<file path="src/rtl/dmem_arbiter_pkg.sv">
// ---------------------------------------------------------------------------
// dmem_arb_pkg
// Shared constants and helpers for the data-memory arbiter.
//   RAM_SIZE_DEF   : default data-memory depth in 32-bit words
//   STARVE_MAX_DEF : default number of CPU wins tolerated while DMA waits
//   CNT_W_DEF      : default starvation counter width
//   WORD_IDX_LSB   : lowest byte-address bit of the word index
//   DATA_W         : bus data/address width
//   in_range()     : true when a byte address maps to an existing word
// ---------------------------------------------------------------------------
package dmem_arb_pkg;

    localparam int RAM_SIZE_DEF   = 256;
    localparam int STARVE_MAX_DEF = 4;
    localparam int CNT_W_DEF      = 4;
    localparam int WORD_IDX_LSB   = 2;
    localparam int DATA_W         = 32;

    function automatic logic in_range(input logic [DATA_W-1:0] addr,
                                      input int unsigned ram_size);
        logic [DATA_W-1:0] w_idx;
        w_idx = addr >> WORD_IDX_LSB;
        return (w_idx < ram_size);
    endfunction

endpackage

</file>
<file path="src/rtl/dmem_arbiter_if.sv">
// ---------------------------------------------------------------------------
// dmem_arb_if
// Bundles the CPU MEM-stage port, the DMA port and the data-memory port.
//   slave  : arbiter view (takes CPU/DMA requests and mem_rdata, drives the rest)
//   master : environment view (CPU, DMA master and memory side)
// ---------------------------------------------------------------------------
interface dmem_arb_if;
    import dmem_arb_pkg::*;

    // CPU MEM stage
    logic              cpu_rd;
    logic              cpu_wr;
    logic [DATA_W-1:0] cpu_addr;
    logic [DATA_W-1:0] cpu_wdata;
    logic [DATA_W-1:0] cpu_rdata;
    logic              cpu_stall;

    // DMA / peripheral master
    logic              dma_req;
    logic              dma_we;
    logic [DATA_W-1:0] dma_addr;
    logic [DATA_W-1:0] dma_wdata;
    logic              dma_gnt;
    logic [DATA_W-1:0] dma_rdata;
    logic              dma_rvalid;
    logic              dma_err;

    // Data memory
    logic              mem_rd;
    logic              mem_wr;
    logic [DATA_W-1:0] mem_addr;
    logic [DATA_W-1:0] mem_wdata;
    logic [DATA_W-1:0] mem_rdata;

    modport slave (
        input  cpu_rd, cpu_wr, cpu_addr, cpu_wdata,
        output cpu_rdata, cpu_stall,
        input  dma_req, dma_we, dma_addr, dma_wdata,
        output dma_gnt, dma_rdata, dma_rvalid, dma_err,
        output mem_rd, mem_wr, mem_addr, mem_wdata,
        input  mem_rdata
    );

    modport master (
        output cpu_rd, cpu_wr, cpu_addr, cpu_wdata,
        input  cpu_rdata, cpu_stall,
        output dma_req, dma_we, dma_addr, dma_wdata,
        input  dma_gnt, dma_rdata, dma_rvalid, dma_err,
        input  mem_rd, mem_wr, mem_addr, mem_wdata,
        output mem_rdata
    );

endinterface

</file>
<file path="src/rtl/dmem_arbiter_starve_counter.sv">
// ---------------------------------------------------------------------------
// starve_counter
// Counts cycles a pending DMA request has lost to the CPU, saturating at MAX.
//   clk, reset : clock, synchronous active-high reset
//   i_clr      : clear to zero (DMA granted or no DMA request)
//   i_inc      : DMA waited behind the CPU this cycle
//   o_sat      : counter has reached MAX, DMA must win now
// ---------------------------------------------------------------------------
module starve_counter #(
    parameter int CNT_W = 4,
    parameter int MAX   = 4
) (
    input  logic clk,
    input  logic reset,
    input  logic i_clr,
    input  logic i_inc,
    output logic o_sat
);

    logic [CNT_W-1:0] r_cnt;

    assign o_sat = (r_cnt == CNT_W'(MAX));

    always_ff @(posedge clk) begin
        if (reset) begin
            r_cnt <= '0;
        end else if (i_clr) begin
            r_cnt <= '0;
        end else if (i_inc && !o_sat) begin
            r_cnt <= r_cnt + 1'b1;
        end
    end

endmodule

</file>
<file path="src/rtl/dmem_arbiter.sv">
// ---------------------------------------------------------------------------
// dmem_arbiter
// Two-requester arbiter in front of the single-port data memory. The CPU MEM
// stage passes through combinationally; a DMA master gets single-beat
// accesses with registered read return. A starvation counter forces the DMA
// through after STARVE_MAX lost cycles, stalling the CPU for that one cycle.
//   clk, reset : clock, synchronous active-high reset
//   bus        : dmem_arb_if.slave (CPU port, DMA port, memory port)
// ---------------------------------------------------------------------------
module dmem_arbiter
    import dmem_arb_pkg::*;
#(
    parameter int RAM_SIZE   = RAM_SIZE_DEF,
    parameter int STARVE_MAX = STARVE_MAX_DEF,
    parameter int CNT_W      = CNT_W_DEF
) (
    input logic        clk,
    input logic        reset,
    dmem_arb_if.slave  bus
);

    logic              w_cpu_req;
    logic              w_in_range;
    logic              w_sat;
    logic              w_dma_sel;
    logic              w_dma_rd_ok;

    logic              r_dma_rvalid;
    logic              r_dma_err;
    logic [DATA_W-1:0] r_dma_rdata;

    assign w_cpu_req   = bus.cpu_rd | bus.cpu_wr;
    assign w_in_range  = in_range(bus.dma_addr, RAM_SIZE);
    // DMA wins when the CPU is idle, or when it has already lost STARVE_MAX times
    assign w_dma_sel   = bus.dma_req & (~w_cpu_req | w_sat);
    assign w_dma_rd_ok = w_dma_sel & ~bus.dma_we & w_in_range;

    starve_counter #(
        .CNT_W (CNT_W),
        .MAX   (STARVE_MAX)
    ) u_starve (
        .clk   (clk),
        .reset (reset),
        .i_clr (w_dma_sel | ~bus.dma_req),
        .i_inc (bus.dma_req & w_cpu_req & ~w_dma_sel),
        .o_sat (w_sat)
    );

    // Grant mux: everything defaults to 0 so an idle bus carries no stale values
    always_comb begin
        bus.mem_rd    = 1'b0;
        bus.mem_wr    = 1'b0;
        bus.mem_addr  = '0;
        bus.mem_wdata = '0;
        bus.cpu_rdata = '0;
        bus.cpu_stall = 1'b0;
        bus.dma_gnt   = 1'b0;
        if (w_dma_sel) begin
            // Out-of-range DMA still gets a grant but touches nothing
            bus.mem_addr  = bus.dma_addr;
            bus.mem_wdata = bus.dma_wdata;
            bus.mem_wr    = bus.dma_we & w_in_range;
            bus.mem_rd    = ~bus.dma_we & w_in_range;
            bus.cpu_stall = w_cpu_req;
            bus.dma_gnt   = 1'b1;
        end else begin
            bus.cpu_rdata = bus.mem_rdata;
            if (w_cpu_req) begin
                bus.mem_rd    = bus.cpu_rd;
                bus.mem_wr    = bus.cpu_wr;
                bus.mem_addr  = bus.cpu_addr;
                bus.mem_wdata = bus.cpu_wdata;
            end
        end
    end

    // DMA return stage: read data and error flag appear one cycle after grant
    always_ff @(posedge clk) begin
        if (reset) begin
            r_dma_rvalid <= 1'b0;
            r_dma_err    <= 1'b0;
            r_dma_rdata  <= '0;
        end else begin
            r_dma_rvalid <= w_dma_rd_ok;
            r_dma_err    <= w_dma_sel & ~w_in_range;
            if (w_dma_rd_ok) begin
                r_dma_rdata <= bus.mem_rdata;
            end
        end
    end

    assign bus.dma_rvalid = r_dma_rvalid;
    assign bus.dma_err    = r_dma_err;
    assign bus.dma_rdata  = r_dma_rdata;

endmodule

</file>
<file path="src/flat_wrapper.sv">
// flat-port wrapper written by rule: the top's interface ports become plain ports
module dmem_arbiter_flat import dmem_arb_pkg::*;
#(
    parameter int RAM_SIZE   = RAM_SIZE_DEF,
    parameter int STARVE_MAX = STARVE_MAX_DEF,
    parameter int CNT_W      = CNT_W_DEF
)
  (clk, reset, bus_cpu_rd, bus_cpu_wr, bus_cpu_addr, bus_cpu_wdata, bus_cpu_rdata, bus_cpu_stall, bus_dma_req, bus_dma_we, bus_dma_addr, bus_dma_wdata, bus_dma_gnt, bus_dma_rdata, bus_dma_rvalid, bus_dma_err, bus_mem_rd, bus_mem_wr, bus_mem_addr, bus_mem_wdata, bus_mem_rdata);
  dmem_arb_if bus_i ();
  input logic clk;
  input logic reset;
  input wire logic [$bits(bus_i.cpu_rd)-1:0] bus_cpu_rd;
  input wire logic [$bits(bus_i.cpu_wr)-1:0] bus_cpu_wr;
  input wire logic [$bits(bus_i.cpu_addr)-1:0] bus_cpu_addr;
  input wire logic [$bits(bus_i.cpu_wdata)-1:0] bus_cpu_wdata;
  output wire logic [$bits(bus_i.cpu_rdata)-1:0] bus_cpu_rdata;
  output wire logic [$bits(bus_i.cpu_stall)-1:0] bus_cpu_stall;
  input wire logic [$bits(bus_i.dma_req)-1:0] bus_dma_req;
  input wire logic [$bits(bus_i.dma_we)-1:0] bus_dma_we;
  input wire logic [$bits(bus_i.dma_addr)-1:0] bus_dma_addr;
  input wire logic [$bits(bus_i.dma_wdata)-1:0] bus_dma_wdata;
  output wire logic [$bits(bus_i.dma_gnt)-1:0] bus_dma_gnt;
  output wire logic [$bits(bus_i.dma_rdata)-1:0] bus_dma_rdata;
  output wire logic [$bits(bus_i.dma_rvalid)-1:0] bus_dma_rvalid;
  output wire logic [$bits(bus_i.dma_err)-1:0] bus_dma_err;
  output wire logic [$bits(bus_i.mem_rd)-1:0] bus_mem_rd;
  output wire logic [$bits(bus_i.mem_wr)-1:0] bus_mem_wr;
  output wire logic [$bits(bus_i.mem_addr)-1:0] bus_mem_addr;
  output wire logic [$bits(bus_i.mem_wdata)-1:0] bus_mem_wdata;
  input wire logic [$bits(bus_i.mem_rdata)-1:0] bus_mem_rdata;
  assign bus_i.cpu_rd = bus_cpu_rd;
  assign bus_i.cpu_wr = bus_cpu_wr;
  assign bus_i.cpu_addr = bus_cpu_addr;
  assign bus_i.cpu_wdata = bus_cpu_wdata;
  assign bus_cpu_rdata = bus_i.cpu_rdata;
  assign bus_cpu_stall = bus_i.cpu_stall;
  assign bus_i.dma_req = bus_dma_req;
  assign bus_i.dma_we = bus_dma_we;
  assign bus_i.dma_addr = bus_dma_addr;
  assign bus_i.dma_wdata = bus_dma_wdata;
  assign bus_dma_gnt = bus_i.dma_gnt;
  assign bus_dma_rdata = bus_i.dma_rdata;
  assign bus_dma_rvalid = bus_i.dma_rvalid;
  assign bus_dma_err = bus_i.dma_err;
  assign bus_mem_rd = bus_i.mem_rd;
  assign bus_mem_wr = bus_i.mem_wr;
  assign bus_mem_addr = bus_i.mem_addr;
  assign bus_mem_wdata = bus_i.mem_wdata;
  assign bus_i.mem_rdata = bus_mem_rdata;
  dmem_arbiter #(.RAM_SIZE(RAM_SIZE), .STARVE_MAX(STARVE_MAX), .CNT_W(CNT_W)) u_core (.clk(clk), .reset(reset), .bus(bus_i));
endmodule
</file>
<file path="config.mk">
export PLATFORM = ihp-sg13g2
export DESIGN_NAME = dmem_arbiter_flat
export DESIGN_NICKNAME = d
export VERILOG_FILES = /design/src/rtl/dmem_arbiter_pkg.sv /design/src/rtl/dmem_arbiter_if.sv /design/src/rtl/dmem_arbiter_starve_counter.sv /design/src/rtl/dmem_arbiter.sv /design/src/flat_wrapper.sv
export SDC_FILE = /design/constraint.sdc
export NUM_CORES = 1
export LEC_CHECK = 0
export BUFFER_PORTS_ARGS = -buffer_cell sg13g2_buf_2
export CORE_ASPECT_RATIO = 1.25
export CORE_MARGIN = 20
export CORE_UTILIZATION = 30
export CTS_CLUSTER_DIAMETER = 30
export DETAILED_ROUTE_END_ITERATION = 10
export MAX_ROUTING_LAYER = Metal4
export PLACE_DENSITY = 0.63
export SETUP_SLACK_MARGIN = 0.02
export SLEW_MARGIN = 5
export SYNTH_ARGS = -nofsm -noshare
export SYNTH_HDL_FRONTEND = slang
export SYNTH_SLANG_ARGS = --single-unit
</file>
<file path="constraint.sdc">
create_clock -name clk -period 1.1 [get_ports clk]
set_input_delay 0 -clock clk [delete_from_list [all_inputs] [get_ports clk]]
set_output_delay 0 -clock clk [all_outputs]
set_load 0.05 [all_outputs]
</file>
==> results of run 1 <==
-- worst max-delay path by stage --
stage,cells past startpoint,slack [ps],endpoint,from
after floorplan,6,20,u_core.bus.dma_rvalid,u_core.u_starve.r_cnt[2]
after global placement,8,-60,u_core.bus.dma_rdata[28],bus_dma_addr[13]
after detailed placement,7,-50,u_core.bus.dma_rdata[28],bus_dma_addr[24]
after CTS,8,-110,bus_mem_addr[5],u_core.u_starve.r_cnt[2]
after global routing,8,-160,bus_mem_wdata[8],u_core.u_starve.r_cnt[2]
final,8,-90,bus_mem_wdata[23],u_core.u_starve.r_cnt[2]
-- where the power goes --
| group | internal [mW] | switching (mW) | total, mW |
|---|---|---|---|
| clock | 0.605 | 0.373 | 0.979 |
| combinational | 0.932 | 0.882 | 1.81 |
| sequential | 1.88 | 0.000931 | 1.88 |
| total | 3.41 | 1.26 | 4.67 |
-- layer usage --
layer | part of all wire [%] | vias to the layer above
Metal2 | 47 | 1684
Metal3 | 49 | 104
Metal4 | 3.4 | 0
Metal5 | 0 | -
Metal1 | - | 1957
-- worst max-delay path: cells and delay by family, from the launching register on --
| kind | cells | cell delay [ps] |
|---|---|---|
| buffers and inverters | 4 | 370 |
| AND/OR/NAND/NOR | 2 | 240 |
| flip-flops | 1 | 180 |
| multiplexers | 1 | 170 |
| AO/OA/AOI/OAI | 1 | 60 |
-- stage by stage --
step	area (sq um)	utilization, %	cells
after floorplan	6100	-	396
after global placement	9110	48.5	724
after detailed placement	9110	48.5	724
after CTS	10800	57.6	746
after global routing	11300	60.3	753
final	11300	60.3	753
-- layout make-up --
class | instances | area (sq um) | area share, %
clock buffers | 9 | 212 | 1.87
clock inverters | 2 | 10.9 | 0.0960
inverters | 3 | 18.1 | 0.160
multi-input cells | 288 | 3590 | 31.7
flip-flops and latches | 38 | 1860 | 16.4
tie cells | 38 | 276 | 2.43
repair buffers | 375 | 5360 | 47.3
-- sequential cells by signal (all words and copies together) (netlist names) --
signal / flops
u_core.u_starve.r_cnt: 4
u_core.bus.dma_rvalid: 1
u_core.bus.dma_err: 1
u_core.bus.dma_rdata: 32
-- placed cells by master (no fill, tap or decap), types with 8 or more instances in the layout --
| cell type | count |
|---|---|
| sg13g2_buf_16 | 12 |
| sg13g2_nor2_1 | 8 |
| sg13g2_buf_8 | 113 |
| sg13g2_nor2b_1 | 128 |
| sg13g2_tiehi | 38 |
| sg13g2_and2_1 | 31 |
| sg13g2_buf_1 | 39 |
| sg13g2_buf_2 | 204 |
| sg13g2_mux2_1 | 91 |
| sg13g2_dfrbpq_1 | 38 |
| sg13g2_buf_4 | 16 |
-- logic make-up (layout without fill, tap and decap cells) --
logic type | after synthesis | count (layout) | share of synthesized area [%]
flops | 38 | 38 | 31.9
compound gates | 2 | 2 | 0.373
buf+inv | 32 | 389 | 6.75
other cells | 1 | 38 | 0.124
mux | 97 | 97 | 30.3
xor+xnor | 3 | 3 | 0.747
simple gates | 186 | 186 | 29.8
-- repair_timing --
action	4_1_cts	5_1_grt
setup endpoints to repair	110	132
gates resized for setup	191	48
pin swaps	2	2
setup buffers	11	8
==> report_table.html, run 1 <==
<table>
<tr><th>Metric</th><th>Value</th></tr>
<tr><th colspan="2">Run status</th></tr>
<tr><td>Status</td><td>finished, violations left</td></tr>
<tr><td>Violations in the final reports</td><td>setup timing</td></tr>
<tr><th colspan="2">Clock tree</th></tr>
<tr><td>Clock buffers created by TritonCTS</td><td>9</td></tr>
<tr><td>Clock tree from TritonCTS</td><td>built</td></tr>
<tr><td>Maximum level of the CTS H-tree</td><td>3</td></tr>
<tr><td>Clk Latency, worst-skew pair</td><td>170 ps</td></tr>
<tr><td>Clock input transition at the sequential cells of the worst setup and hold paths</td><td>30 ps</td></tr>
<tr><td>CTS root buffer</td><td>sg13g2_buf_8</td></tr>
<tr><td>Hold Buf Count CTS</td><td>0</td></tr>
<tr><td>CTS sink count</td><td>38</td></tr>
<tr><td>Number of buffers on the longest clock path</td><td>2</td></tr>
<tr><th colspan="2">Synthesis</th></tr>
<tr><td>Cell with the most instances after synthesis</td><td>sg13g2_nor2b_1</td></tr>
<tr><td>Post-synthesis cell count</td><td>359</td></tr>
<tr><td>Biggest area consumer among synthesized cells</td><td>sg13g2_dfrbpq_1</td></tr>
<tr><td>Number of distinct standard cells referenced by the synthesized netlist</td><td>26</td></tr>
<tr><td>Sequential area share after synthesis</td><td>31.9%</td></tr>
<tr><td>Flops &amp; latches, synth</td><td>38</td></tr>
<tr><td>Yosys warnings</td><td>1</td></tr>
<tr><td>Area share of the largest cell type after synthesis</td><td>31.9%</td></tr>
<tr><td>Dominant cells by area after synthesis</td><td>sg13g2_dfrbpq_1 (32%), sg13g2_mux2_1 (29%), sg13g2_nor2b_1 (20%)</td></tr>
<tr><td>Avg Cell Area, Syn</td><td>16.2 sq um</td></tr>
<tr><td>Area of the mapped netlist</td><td>5830 sq um</td></tr>
<tr><td>List of most frequent post-synthesis cells</td><td>sg13g2_nor2b_1 (129), sg13g2_mux2_1 (93), sg13g2_dfrbpq_1 (38), sg13g2_and2_1 (32), sg13g2_buf_1 (16)</td></tr>
<tr><td>Synth Flop Type</td><td>sg13g2_dfrbpq_1</td></tr>
<tr><th colspan="2">Place</th></tr>
<tr><td>RePlAce Congestion</td><td>0.901</td></tr>
<tr><td>Worst-case setup slack after placement</td><td>-51.9 ps</td></tr>
<tr><td># port buffers</td><td>299</td></tr>
<tr><td>Sum of net half-perimeters after detailed placement</td><td>18700 microns</td></tr>
<tr><th colspan="2">Detailed routing</th></tr>
<tr><td>First-iteration detailed-routing DRC count</td><td>170</td></tr>
<tr><td>Total vias in the final route</td><td>3745</td></tr>
<tr><td>Via-to-Cell Ratio</td><td>4.97</td></tr>
<tr><td>Metal2 layer wirelength in the final routing</td><td>11200 microns</td></tr>
<tr><td>Remaining DRCs</td><td>0</td></tr>
<tr><td>Metal4 layer wire length in the routed design</td><td>801 microns</td></tr>
<tr><td>Post-Route WL</td><td>23800 microns</td></tr>
<tr><td>Total iterations of the first detailed-routing run</td><td>4</td></tr>
<tr><td>Wire length per cell after detailed routing</td><td>31.6 microns</td></tr>
<tr><td>Residual antenna-violating net count after detailed routing</td><td>0</td></tr>
<tr><td>Metal3 Wirelength</td><td>11800 microns</td></tr>
<tr><th colspan="2">Worst setup path</th></tr>
<tr><td>Maximum single-stage delay on the critical path</td><td>180 ps</td></tr>
<tr><td>Worst Path Arrival</td><td>1190 ps</td></tr>
<tr><td>CP dominant cell by count</td><td>sg13g2_buf_8</td></tr>
<tr><td>Reg2reg setup slack</td><td>-20 ps</td></tr>
<tr><td>R2r startpoint</td><td>u_core.u_starve.r_cnt[2]</td></tr>
<tr><td>Worst r2r path cells</td><td>8</td></tr>
<tr><td>Critical path launch point type</td><td>register</td></tr>
<tr><td>Highest-delay cell along the critical path</td><td>sg13g2_dfrbpq_1</td></tr>
<tr><td>Largest fanout of any net on the critical path</td><td>6</td></tr>
<tr><td>Critical register-to-register path endpoint</td><td>u_core.bus.dma_rdata[24]</td></tr>
<tr><td>Critical path, cell by cell</td><td>nor2b_2 &gt; a21oi_2 &gt; nand2b_2 &gt; buf_8 &gt; buf_16 &gt; buf_8 &gt; mux2_1 &gt; buf_8</td></tr>
<tr><td>Critical path capture point type</td><td>primary output</td></tr>
<tr><td>Required arrival time at the worst endpoint</td><td>1100 ps</td></tr>
<tr><td>Critical Setup Path Class</td><td>register to primary output</td></tr>
<tr><th colspan="2">Cells and area</th></tr>
<tr><td>Area delta synth-&gt;final</td><td>94.4%</td></tr>
<tr><td>Diode insertion count for antenna repair</td><td>0</td></tr>
<tr><td>Filler Cell Count</td><td>934</td></tr>
<tr><td>Layout cell share with drive strength beyond 1</td><td>48.1%</td></tr>
<tr><td>Number of nets at the end of the flow</td><td>919</td></tr>
<tr><th colspan="2">Die</th></tr>
<tr><td>Full die area</td><td>32300 sq um</td></tr>
<tr><td>Placement row count</td><td>40</td></tr>
<tr><td>Die height</td><td>196 microns</td></tr>
<tr><td>Area inside the core boundary</td><td>18800 sq um</td></tr>
<tr><td>Number of top-level pins</td><td>300</td></tr>
<tr><td>Tapcell Cnt</td><td>0</td></tr>
<tr><td>Effective utilization at floorplan</td><td>31.0%</td></tr>
<tr><td>Horizontal die dimension</td><td>165 microns</td></tr>
<tr><th colspan="2">Pwr</th></tr>
<tr><td>P per Cell Area</td><td>412 nW/um^2</td></tr>
<tr><td>Total power</td><td>4.67 mW</td></tr>
<tr><td>Standby leakage power</td><td>608 nW</td></tr>
<tr><td>Worst voltage drop across the vdd grid</td><td>7.51 mV</td></tr>
<tr><th colspan="2">Timing</th></tr>
<tr><td>Maximum clock skew at final layout</td><td>2.60 ps</td></tr>
<tr><td>Tcrit/Tclk final</td><td>108%</td></tr>
<tr><td>Number of endpoints with negative hold slack in the final report</td><td>0</td></tr>
<tr><td>Fin crit period</td><td>1190 ps</td></tr>
<tr><td>Setup TNS</td><td>-3820 ps</td></tr>
<tr><td>Setup WS post-layout</td><td>-92.4 ps</td></tr>
<tr><td>Number of max-fanout violations in the final report</td><td>0</td></tr>
<tr><td>Final Max Tran Viols</td><td>0</td></tr>
<tr><td>Maximum achievable frequency</td><td>839 MHz</td></tr>
<tr><td>Worst relative slew slack</td><td>91.1%</td></tr>
<tr><td>Hold slack final</td><td>54.8 ps</td></tr>
<tr><td>Setup repair after global routing missed its margin</td><td>true</td></tr>
<tr><td>Number of endpoints failing setup at the final stage</td><td>85</td></tr>
<tr><td>Least-Margin Pin Slew</td><td>224 ps</td></tr>
<tr><th colspan="2">Global route</th></tr>
<tr><td>GR Util All Layers</td><td>12.9%</td></tr>
<tr><td>Pin count of the biggest net entering global routing</td><td>9</td></tr>
<tr><td>Global Route Metal4 Usage</td><td>0.384%</td></tr>
<tr><td>Metal3 track utilization from global routing</td><td>16.8%</td></tr>
<tr><td>Highest-utilization routing layer at the global route stage</td><td>Metal2</td></tr>
<tr><td>Global route overflow</td><td>0</td></tr>
<tr><td>Metal2 Track Usage GR</td><td>20.6%</td></tr>
<tr><td>Via count of the first global-routing pass</td><td>4093</td></tr>
<tr><td>First-pass GRT wire length</td><td>32800 microns</td></tr>
<tr><td>Initial antenna violation count</td><td>0</td></tr>
<tr><th colspan="2">Job</th></tr>
<tr><td>Max Cap Viol</td><td>0</td></tr>
<tr><th colspan="2">Worst hold path</th></tr>
<tr><td>Path type of the worst min-delay path</td><td>input port to register</td></tr>
<tr><td>Hold path depth</td><td>3</td></tr>
<tr><td>Worst hold path startpoint</td><td>bus_dma_we</td></tr>
<tr><td>Worst hold endpoint</td><td>u_core.bus.dma_rvalid</td></tr>
</table>
No activity file was read; power rests on OpenSTA's default activity.
==> run 2: changes to the inputs <==
clock period = 1.2 ns   (was 1.1 ns; I/O delays follow)
==> report_table.html, run 2 (same netlist as run 1, synthesis figures left out) <==
<table>
<tr><th>Metric</th><th>Value</th></tr>
<tr><th colspan="2">Cells and area</th></tr>
<tr><td>Number of nets at the end of the flow</td><td>905 (was 919)</td></tr>
<tr><td>Diode insertion count for antenna repair</td><td>0 (unchanged)</td></tr>
<tr><td>Core Util, Final</td><td>58.9% (was 60.3%)</td></tr>
<tr><td>Filler Cell Count</td><td>992 (was 934)</td></tr>
<tr><td>Highest-count cells in the layout ignoring fill and taps</td><td>sg13g2_buf_2 (208), sg13g2_nor2b_1 (129), sg13g2_buf_8 (108) (was sg13g2_buf_2 (204), sg13g2_nor2b_1 (128), sg13g2_buf_8 (113))</td></tr>
<tr><td>Post-route cell area</td><td>11100 sq um (was 11300 sq um)</td></tr>
<tr><td>Layout cell share with drive strength beyond 1</td><td>48.2% (was 48.1%)</td></tr>
<tr><td>Max FFs per register</td><td>32 (unchanged)</td></tr>
<tr><td>Area delta synth-&gt;final</td><td>89.8% (was 94.4%)</td></tr>
<tr><td>Most common cell after layout, fill and taps aside</td><td>sg13g2_buf_2 (unchanged)</td></tr>
<tr><th colspan="2">Place</th></tr>
<tr><td>Placed cell area</td><td>8980 sq um (was 9110 sq um)</td></tr>
<tr><td># port buffers</td><td>299 (unchanged)</td></tr>
<tr><td>Sum of net half-perimeters after detailed placement</td><td>18600 microns (was 18700 microns)</td></tr>
<tr><td>RePlAce Congestion</td><td>0.891 (was 0.901)</td></tr>
<tr><td>Worst-case setup slack after placement</td><td>5.72 ps (was -51.9 ps)</td></tr>
<tr><th colspan="2">Die</th></tr>
<tr><td>Placement row count</td><td>40 (unchanged)</td></tr>
<tr><td>Full die area</td><td>32300 sq um (unchanged)</td></tr>
<tr><td>Die height</td><td>196 microns (unchanged)</td></tr>
<tr><td>Number of top-level pins</td><td>300 (unchanged)</td></tr>
<tr><td>Horizontal die dimension</td><td>165 microns (unchanged)</td></tr>
<tr><td>Effective utilization at floorplan</td><td>31.0% (unchanged)</td></tr>
<tr><td>Area inside the core boundary</td><td>18800 sq um (unchanged)</td></tr>
<tr><td>Tapcell Cnt</td><td>0 (unchanged)</td></tr>
<tr><th colspan="2">Timing</th></tr>
<tr><td>Least-Margin Pin Slew</td><td>208 ps (was 224 ps)</td></tr>
<tr><td>Number of endpoints with negative hold slack in the final report</td><td>0 (unchanged)</td></tr>
<tr><td>Setup WS post-layout</td><td>-1.33 ps (was -92.4 ps)</td></tr>
<tr><td>Setup TNS</td><td>-1.33 ps (was -3820 ps)</td></tr>
<tr><td>Setup repair after global routing missed its margin</td><td>true (unchanged)</td></tr>
<tr><td>Number of endpoints failing setup at the final stage</td><td>1 (was 85)</td></tr>
<tr><td>Worst relative slew slack</td><td>91.7% (was 91.1%)</td></tr>
<tr><td>Maximum clock skew at final layout</td><td>2.62 ps (was 2.60 ps)</td></tr>
<tr><td>Tcrit/Tclk final</td><td>100%</td></tr>
<tr><td>Number of max-fanout violations in the final report</td><td>0 (unchanged)</td></tr>
<tr><td>Maximum achievable frequency</td><td>832 MHz</td></tr>
<tr><td>Final Max Tran Viols</td><td>0 (unchanged)</td></tr>
<tr><td>Fin crit period</td><td>1200 ps</td></tr>
<tr><td>Hold slack final</td><td>49.9 ps (was 54.8 ps)</td></tr>
<tr><th colspan="2">Worst hold path</th></tr>
<tr><td>Worst hold path startpoint</td><td>bus_dma_we (unchanged)</td></tr>
<tr><td>Hold path depth</td><td>3 (unchanged)</td></tr>
<tr><td>Path type of the worst min-delay path</td><td>input port to register (unchanged)</td></tr>
<tr><td>Worst hold endpoint</td><td>u_core.bus.dma_rvalid (unchanged)</td></tr>
<tr><th colspan="2">Clock tree</th></tr>
<tr><td>Clock input transition at the sequential cells of the worst setup and hold paths</td><td>30 ps (about the same)</td></tr>
<tr><td>CTS sink count</td><td>38 (unchanged)</td></tr>
<tr><td>Hold Buf Count CTS</td><td>0 (unchanged)</td></tr>
<tr><td>Clock buffers created by TritonCTS</td><td>9 (unchanged)</td></tr>
<tr><td>CTS root buffer</td><td>sg13g2_buf_8 (unchanged)</td></tr>
<tr><td>Clk Latency, worst-skew pair</td><td>170 ps (about the same)</td></tr>
<tr><td>Maximum level of the CTS H-tree</td><td>3 (unchanged)</td></tr>
<tr><td>Number of buffers on the longest clock path</td><td>2 (unchanged)</td></tr>
<tr><td>Clock tree from TritonCTS</td><td>built (unchanged)</td></tr>
<tr><th colspan="2">Detailed routing</th></tr>
<tr><td>Total vias in the final route</td><td>3628 (was 3745)</td></tr>
<tr><td>First-iteration detailed-routing DRC count</td><td>138 (was 170)</td></tr>
<tr><td>Remaining DRCs</td><td>0 (unchanged)</td></tr>
<tr><td>Residual antenna-violating net count after detailed routing</td><td>0 (unchanged)</td></tr>
<tr><td>Total iterations of the first detailed-routing run</td><td>4 (unchanged)</td></tr>
<tr><td>Post-Route WL</td><td>23200 microns (was 23800 microns)</td></tr>
<tr><td>Via-to-Cell Ratio</td><td>4.91 (was 4.97)</td></tr>
<tr><td>Wire length per cell after detailed routing</td><td>31.4 microns (was 31.6 microns)</td></tr>
<tr><th colspan="2">Global route</th></tr>
<tr><td>Pin count of the biggest net entering global routing</td><td>9 (unchanged)</td></tr>
<tr><td>GR Util All Layers</td><td>12.8% (was 12.9%)</td></tr>
<tr><td>Global route overflow</td><td>0 (unchanged)</td></tr>
<tr><td>Initial antenna violation count</td><td>0 (unchanged)</td></tr>
<tr><td>Via count of the first global-routing pass</td><td>3961 (was 4093)</td></tr>
<tr><td>First-pass GRT wire length</td><td>32300 microns (was 32800 microns)</td></tr>
<tr><th colspan="2">Worst setup path</th></tr>
<tr><td>Required arrival time at the worst endpoint</td><td>1200 ps (was 1100 ps)</td></tr>
<tr><td>Critical Setup Path Class</td><td>register to primary output (unchanged)</td></tr>
<tr><td>Critical path launch point type</td><td>register (unchanged)</td></tr>
<tr><td>Largest fanout of any net on the critical path</td><td>8 (was 6)</td></tr>
<tr><td>Maximum single-stage delay on the critical path</td><td>180 ps (about the same)</td></tr>
<tr><td>Worst Path Buf+Inv</td><td>4 (unchanged)</td></tr>
<tr><td>Critical register-to-register path endpoint</td><td>u_core.bus.dma_rdata[30] (was u_core.bus.dma_rdata[24])</td></tr>
<tr><td>Worst r2r path cells</td><td>8 (unchanged)</td></tr>
<tr><td>R2r startpoint</td><td>u_core.u_starve.r_cnt[2] (unchanged)</td></tr>
<tr><td>CP top delay family</td><td>buffers and inverters (unchanged)</td></tr>
<tr><td>CP dominant cell by count</td><td>sg13g2_buf_8 (unchanged)</td></tr>
<tr><td>Critical path, cell by cell</td><td>nor2b_1 &gt; a21oi_1 &gt; nand2b_2 &gt; buf_8 &gt; buf_8 &gt; buf_8 &gt; mux2_1 &gt; buf_8 (was nor2b_2 &gt; a21oi_2 &gt; nand2b_2 &gt; buf_8 &gt; buf_16 &gt; buf_8 &gt; mux2_1 &gt; buf_8)</td></tr>
<tr><td>Worst Path Arrival</td><td>1200 ps (was 1190 ps)</td></tr>
<tr><td>Reg2reg setup slack</td><td>100 ps (was -20 ps)</td></tr>
<tr><td>Critical path capture point type</td><td>primary output (unchanged)</td></tr>
<tr><td>Highest-delay cell along the critical path</td><td>sg13g2_dfrbpq_2 (was sg13g2_dfrbpq_1)</td></tr>
<tr><th colspan="2">Pwr</th></tr>
<tr><td>Standby leakage power</td><td>610 nW (was 608 nW)</td></tr>
<tr><td>P per Cell Area</td><td>384 nW/um^2 (was 412 nW/um^2)</td></tr>
<tr><td>Worst voltage drop across the vdd grid</td><td>5.06 mV (was 7.51 mV)</td></tr>
<tr><th colspan="2">Job</th></tr>
<tr><td>Max Cap Viol</td><td>0 (unchanged)</td></tr>
<tr><th colspan="2">Run status</th></tr>
<tr><td>Status</td><td>finished, violations left (unchanged)</td></tr>
<tr><td>Violations in the final reports</td><td>setup timing (unchanged)</td></tr>
</table>
==> run 2: metrics by stage <==
stage / instances / power (mW)
floorplan: 396 / 2.48
global placement: 720 / 2.93
detailed placement: 720 / 2.94
CTS: 734 / 4.20
global route: 739 / 4.38
finish: 739 / 4.25
==> run 2: worst reg2reg max path, stage by stage, from the launching register on <==
cell	delay [ps]
sg13g2_dfrbpq_2	180
sg13g2_nor2b_1	90
sg13g2_a21oi_1	70
sg13g2_buf_1	90
sg13g2_nor3_2	90
sg13g2_buf_8	120
sg13g2_buf_1	90
sg13g2_buf_8	90
sg13g2_mux2_1	150
==> run 2: area by class of cell <==
| class | count | area [sq um] | area share, % |
|---|---|---|---|
| multi-input combinational | 288 | 3580 | 32.4 |
| sequential | 38 | 1870 | 16.9 |
| clock inverter | 2 | 10.9 | 0.0984 |
| tie | 38 | 276 | 2.49 |
| inverter | 3 | 21.8 | 0.197 |
| clock buffer | 9 | 212 | 1.92 |
| timing repair buffer | 361 | 5100 | 46.1 |
==> run 2: worst max path at each step <==
stage / startpoint / end / slack [ps] / cells past startpoint
finish: u_core.u_starve.r_cnt[2] / bus_mem_wdata[26] / -1 / 8
global route: u_core.u_starve.r_cnt[2] / bus_mem_wdata[26] / -60 / 8
CTS: u_core.u_starve.r_cnt[2] / bus_mem_wdata[12] / -5 / 8
detailed placement: u_core.u_starve.r_cnt[2] / bus_mem_wdata[12] / 6 / 7
global placement: u_core.u_starve.r_cnt[2] / bus_mem_wdata[12] / 30 / 7
floorplan: u_core.u_starve.r_cnt[2] / bus_mem_wr / 110 / 6
==> run 2: layer usage <==
| layer | GRT usage [%] | vias to the layer above | routed length, microns |
|---|---|---|---|
| Metal3 | 16.3 | 74 | 11400 |
| Metal5 | - | - | 0 |
| Metal2 | 21.0 | 1619 | 11300 |
| Metal4 | 0.151 | 0 | 466 |
| Metal1 | - | 1935 | - |
==> run 2: what timing repair did <==
item,CTS,global route
pin swaps,11,14
resized for setup,196,35
setup buffers,3,5
setup endpoints to repair,97,96
==> run 2: where the power goes <==
part / total, mW / internal [mW] / switching, mW
logic: 1.64 / 0.837 / 0.802
registers: 1.72 / 1.72 / 0.00160
clock network: 0.884 / 0.554 / 0.330
==> run 3: changes to the inputs <==
TNS_END_PERCENT = 1   (was unset)
==> report_table.html, run 3 (same netlist as run 1, synthesis figures left out) <==
<table>
<tr><th>Metric</th><th>Value</th></tr>
<tr><th colspan="2">Pwr</th></tr>
<tr><td>Sequential group share of total power</td><td>40.9% (was 40.6%)</td></tr>
<tr><td>P_int</td><td>3.09 mW (was 3.11 mW)</td></tr>
<tr><td>Share of power burned in the clock network</td><td>20.9% (was 20.8%)</td></tr>
<tr><td>Proportion of power drawn by combinational gates</td><td>38.2% (was 38.6%)</td></tr>
<tr><td>Total power</td><td>4.21 mW (was 4.25 mW)</td></tr>
<tr><td>Worst voltage drop across the vdd grid</td><td>5.05 mV (was 5.06 mV)</td></tr>
<tr><td>Standby leakage power</td><td>619 nW (was 610 nW)</td></tr>
<tr><td>P per Cell Area</td><td>387 nW/um^2 (was 384 nW/um^2)</td></tr>
<tr><td>Switching share of power</td><td>26.6% (was 26.7%)</td></tr>
<tr><td>Switching power total</td><td>1.12 mW (was 1.13 mW)</td></tr>
<tr><th colspan="2">Worst setup path</th></tr>
<tr><td>Highest-delay cell along the critical path</td><td>sg13g2_dfrbpq_2 (unchanged)</td></tr>
<tr><td>Critical path capture point type</td><td>primary output (unchanged)</td></tr>
<tr><td>Required arrival time at the worst endpoint</td><td>1200 ps (about the same)</td></tr>
<tr><td>CP dominant cell by count</td><td>sg13g2_buf_8 (unchanged)</td></tr>
<tr><td>Critical path launch point type</td><td>register (unchanged)</td></tr>
<tr><td>Maximum single-stage delay on the critical path</td><td>180 ps (about the same)</td></tr>
<tr><td>Critical Setup Path Class</td><td>register to primary output (unchanged)</td></tr>
<tr><td>Largest fanout of any net on the critical path</td><td>8 (unchanged)</td></tr>
<tr><td>Worst Path Arrival</td><td>1210 ps (was 1200 ps)</td></tr>
<tr><td>Critical path, cell by cell</td><td>nor2b_1 &gt; a21oi_1 &gt; nand2b_2 &gt; buf_8 &gt; buf_8 &gt; buf_8 &gt; mux2_1 &gt; buf_8 (unchanged)</td></tr>
<tr><th colspan="2">Die</th></tr>
<tr><td>Placement row count</td><td>40 (unchanged)</td></tr>
<tr><td>Horizontal die dimension</td><td>165 microns (unchanged)</td></tr>
<tr><td>Die height</td><td>196 microns (unchanged)</td></tr>
<tr><td>Area inside the core boundary</td><td>18800 sq um (unchanged)</td></tr>
<tr><td>Effective utilization at floorplan</td><td>31.0% (unchanged)</td></tr>
<tr><td>Number of top-level pins</td><td>300 (unchanged)</td></tr>
<tr><td>Full die area</td><td>32300 sq um (unchanged)</td></tr>
<tr><td>Tapcell Cnt</td><td>0 (unchanged)</td></tr>
<tr><th colspan="2">Detailed routing</th></tr>
<tr><td>Remaining DRCs</td><td>0 (unchanged)</td></tr>
<tr><td>Residual antenna-violating net count after detailed routing</td><td>0 (unchanged)</td></tr>
<tr><td>Total iterations of the first detailed-routing run</td><td>4 (unchanged)</td></tr>
<tr><td>Wire length per cell after detailed routing</td><td>31.1 microns (was 31.4 microns)</td></tr>
<tr><td>Post-Route WL</td><td>22900 microns (was 23200 microns)</td></tr>
<tr><td>Total vias in the final route</td><td>3606 (was 3628)</td></tr>
<tr><td>Via-to-Cell Ratio</td><td>4.91 (about the same)</td></tr>
<tr><td>First-iteration detailed-routing DRC count</td><td>111 (was 138)</td></tr>
<tr><th colspan="2">Timing</th></tr>
<tr><td>Fin crit period</td><td>1210 ps (was 1200 ps)</td></tr>
<tr><td>Maximum clock skew at final layout</td><td>2.40 ps (was 2.62 ps)</td></tr>
<tr><td>Number of endpoints failing setup at the final stage</td><td>2 (was 1)</td></tr>
<tr><td>Final Max Tran Viols</td><td>0 (unchanged)</td></tr>
<tr><td>Tcrit/Tclk final</td><td>101% (was 100%)</td></tr>
<tr><td>Setup WS post-layout</td><td>-7.69 ps (was -1.33 ps)</td></tr>
<tr><td>Worst relative slew slack</td><td>92.1% (was 91.7%)</td></tr>
<tr><td>Maximum achievable frequency</td><td>828 MHz (was 832 MHz)</td></tr>
<tr><td>Least-Margin Pin Slew</td><td>199 ps (was 208 ps)</td></tr>
<tr><td>Number of endpoints with negative hold slack in the final report</td><td>0 (unchanged)</td></tr>
<tr><td>Number of max-fanout violations in the final report</td><td>0 (unchanged)</td></tr>
<tr><td>Setup repair after global routing missed its margin</td><td>true (unchanged)</td></tr>
<tr><th colspan="2">Clock tree</th></tr>
<tr><td>CTS root buffer</td><td>sg13g2_buf_8 (unchanged)</td></tr>
<tr><td>Clk Latency, worst-skew pair</td><td>170 ps (about the same)</td></tr>
<tr><td>Number of buffers on the longest clock path</td><td>2 (unchanged)</td></tr>
<tr><td>Hold Buf Count CTS</td><td>0 (unchanged)</td></tr>
<tr><td>Maximum level of the CTS H-tree</td><td>3 (unchanged)</td></tr>
<tr><td>Clock buffers created by TritonCTS</td><td>9 (unchanged)</td></tr>
<tr><td>CTS sink count</td><td>38 (unchanged)</td></tr>
<tr><td>Clock input transition at the sequential cells of the worst setup and hold paths</td><td>30 ps (about the same)</td></tr>
<tr><td>Clock tree from TritonCTS</td><td>built (unchanged)</td></tr>
<tr><th colspan="2">Cells and area</th></tr>
<tr><td>Area delta synth-&gt;final</td><td>86.4% (was 89.8%)</td></tr>
<tr><td>Non-Filler Instances</td><td>735 (was 739)</td></tr>
<tr><td>Max FFs per register</td><td>32 (unchanged)</td></tr>
<tr><td>Highest-count cells in the layout ignoring fill and taps</td><td>sg13g2_buf_2 (221), sg13g2_nor2b_1 (129), sg13g2_buf_8 (106) (was sg13g2_buf_2 (208), sg13g2_nor2b_1 (129), sg13g2_buf_8 (108))</td></tr>
<tr><td>Diode insertion count for antenna repair</td><td>0 (unchanged)</td></tr>
<tr><td>Most common cell after layout, fill and taps aside</td><td>sg13g2_buf_2 (unchanged)</td></tr>
<tr><td>Layout cell share with drive strength beyond 1</td><td>48.0% (was 48.2%)</td></tr>
<tr><td>Number of nets at the end of the flow</td><td>901 (was 905)</td></tr>
<tr><th colspan="2">Place</th></tr>
<tr><td>Worst-case setup slack after placement</td><td>5.72 ps (unchanged)</td></tr>
<tr><td># port buffers</td><td>299 (unchanged)</td></tr>
<tr><td>Placed Cells incl. Taps</td><td>720 (unchanged)</td></tr>
<tr><td>Sum of net half-perimeters after detailed placement</td><td>18600 microns (unchanged)</td></tr>
<tr><td>RePlAce Congestion</td><td>0.891 (unchanged)</td></tr>
<tr><th colspan="2">Global route</th></tr>
<tr><td>First-pass GRT wire length</td><td>32300 microns (unchanged)</td></tr>
<tr><td>Global route overflow</td><td>0 (unchanged)</td></tr>
<tr><td>GR Util All Layers</td><td>12.8% (unchanged)</td></tr>
<tr><td>Via count of the first global-routing pass</td><td>3964 (was 3961)</td></tr>
<tr><td>Initial antenna violation count</td><td>0 (unchanged)</td></tr>
<tr><td>Pin count of the biggest net entering global routing</td><td>9 (unchanged)</td></tr>
<tr><th colspan="2">Worst hold path</th></tr>
<tr><td>Path type of the worst min-delay path</td><td>input port to register (unchanged)</td></tr>
<tr><th colspan="2">Run status</th></tr>
<tr><td>Status</td><td>finished, violations left (unchanged)</td></tr>
<tr><td>Violations in the final reports</td><td>setup timing (unchanged)</td></tr>
<tr><th colspan="2">Job</th></tr>
<tr><td>Max Cap Viol</td><td>0 (unchanged)</td></tr>
</table>
-- run 3: per-stage QoR --
stage | setup TNS [ps] | utilization, % | area (sq um) | hold WS (ps)
finish | -13.8 | 57.8 | 10900 | 50.5
global route | -3130 | 57.8 | 10900 | 57.4
floorplan | 0 | - | 6100 | 122
detailed placement | 0 | 47.8 | 8980 | 222
CTS | -29.5 | 57.0 | 10700 | 35.0
global placement | 0 | 47.8 | 8980 | 224
-- run 3: routing by layer --
| metal | vias to the layer above | track usage, % | wire (microns) | part of all wire (%) |
|---|---|---|---|---|
| Metal1 | 1926 | - | - | - |
| Metal2 | 1632 | 21.0 | 11200 | 49 |
| Metal3 | 48 | 16.3 | 11400 | 50 |
| Metal4 | 0 | 0.151 | 315 | 1.4 |
| Metal5 | - | - | 0 | 0 |
-- run 3: final cells by class --
| class | count | area (sq um) |
|---|---|---|
| Sequential cell | 38 | 1870 |
| Fill cell | 999 | 7930 |
| Inverter | 3 | 16.3 |
| Timing Repair Buffer | 357 | 4910 |
| Tie cell | 38 | 276 |
| Multi-Input combinational cell | 288 | 3580 |
| Clock inverter | 2 | 10.9 |
| Clock buffer | 9 | 212 |
-- run 3: critical path, delay by kind of cell (launching register included) --
family	cells	cell delay (ps)
buffers and inverters	4	380
AO/OA/AOI/OAI	1	80
flip-flops	1	180
AND/OR/NAND/NOR	2	220
multiplexers	1	160
-- run 3: power groups by stage --
stage	combinational, mW	sequential, mW	clock, mW
after floorplan	0.741	1.74	0
final	1.61	1.72	0.881
after detailed placement	1.20	1.74	0
after global placement	1.19	1.74	0
after CTS	1.57	1.72	0.908
after global routing	1.67	1.72	0.958
-- run 3: worst paths after layout --
kind                                   end  slack, ps  cells past startpoint                     start
setup reg to reg  u_core.bus.dma_rdata[28]        100                      7  u_core.u_starve.r_cnt[2]
hold / removal    u_core.u_starve.r_cnt[0]         50                      3               bus_dma_req
hold reg to reg   u_core.u_starve.r_cnt[1]        330                      2  u_core.u_starve.r_cnt[1]
setup / recovery           bus_mem_addr[3]         -8                      8  u_core.u_starve.r_cnt[2]
-- run 3: timing repair --
action	in CTS	in global routing
endpoints found under the setup margin	97	96
pin swaps	12	7
setup buffers	3	1
resized for setup	196	14
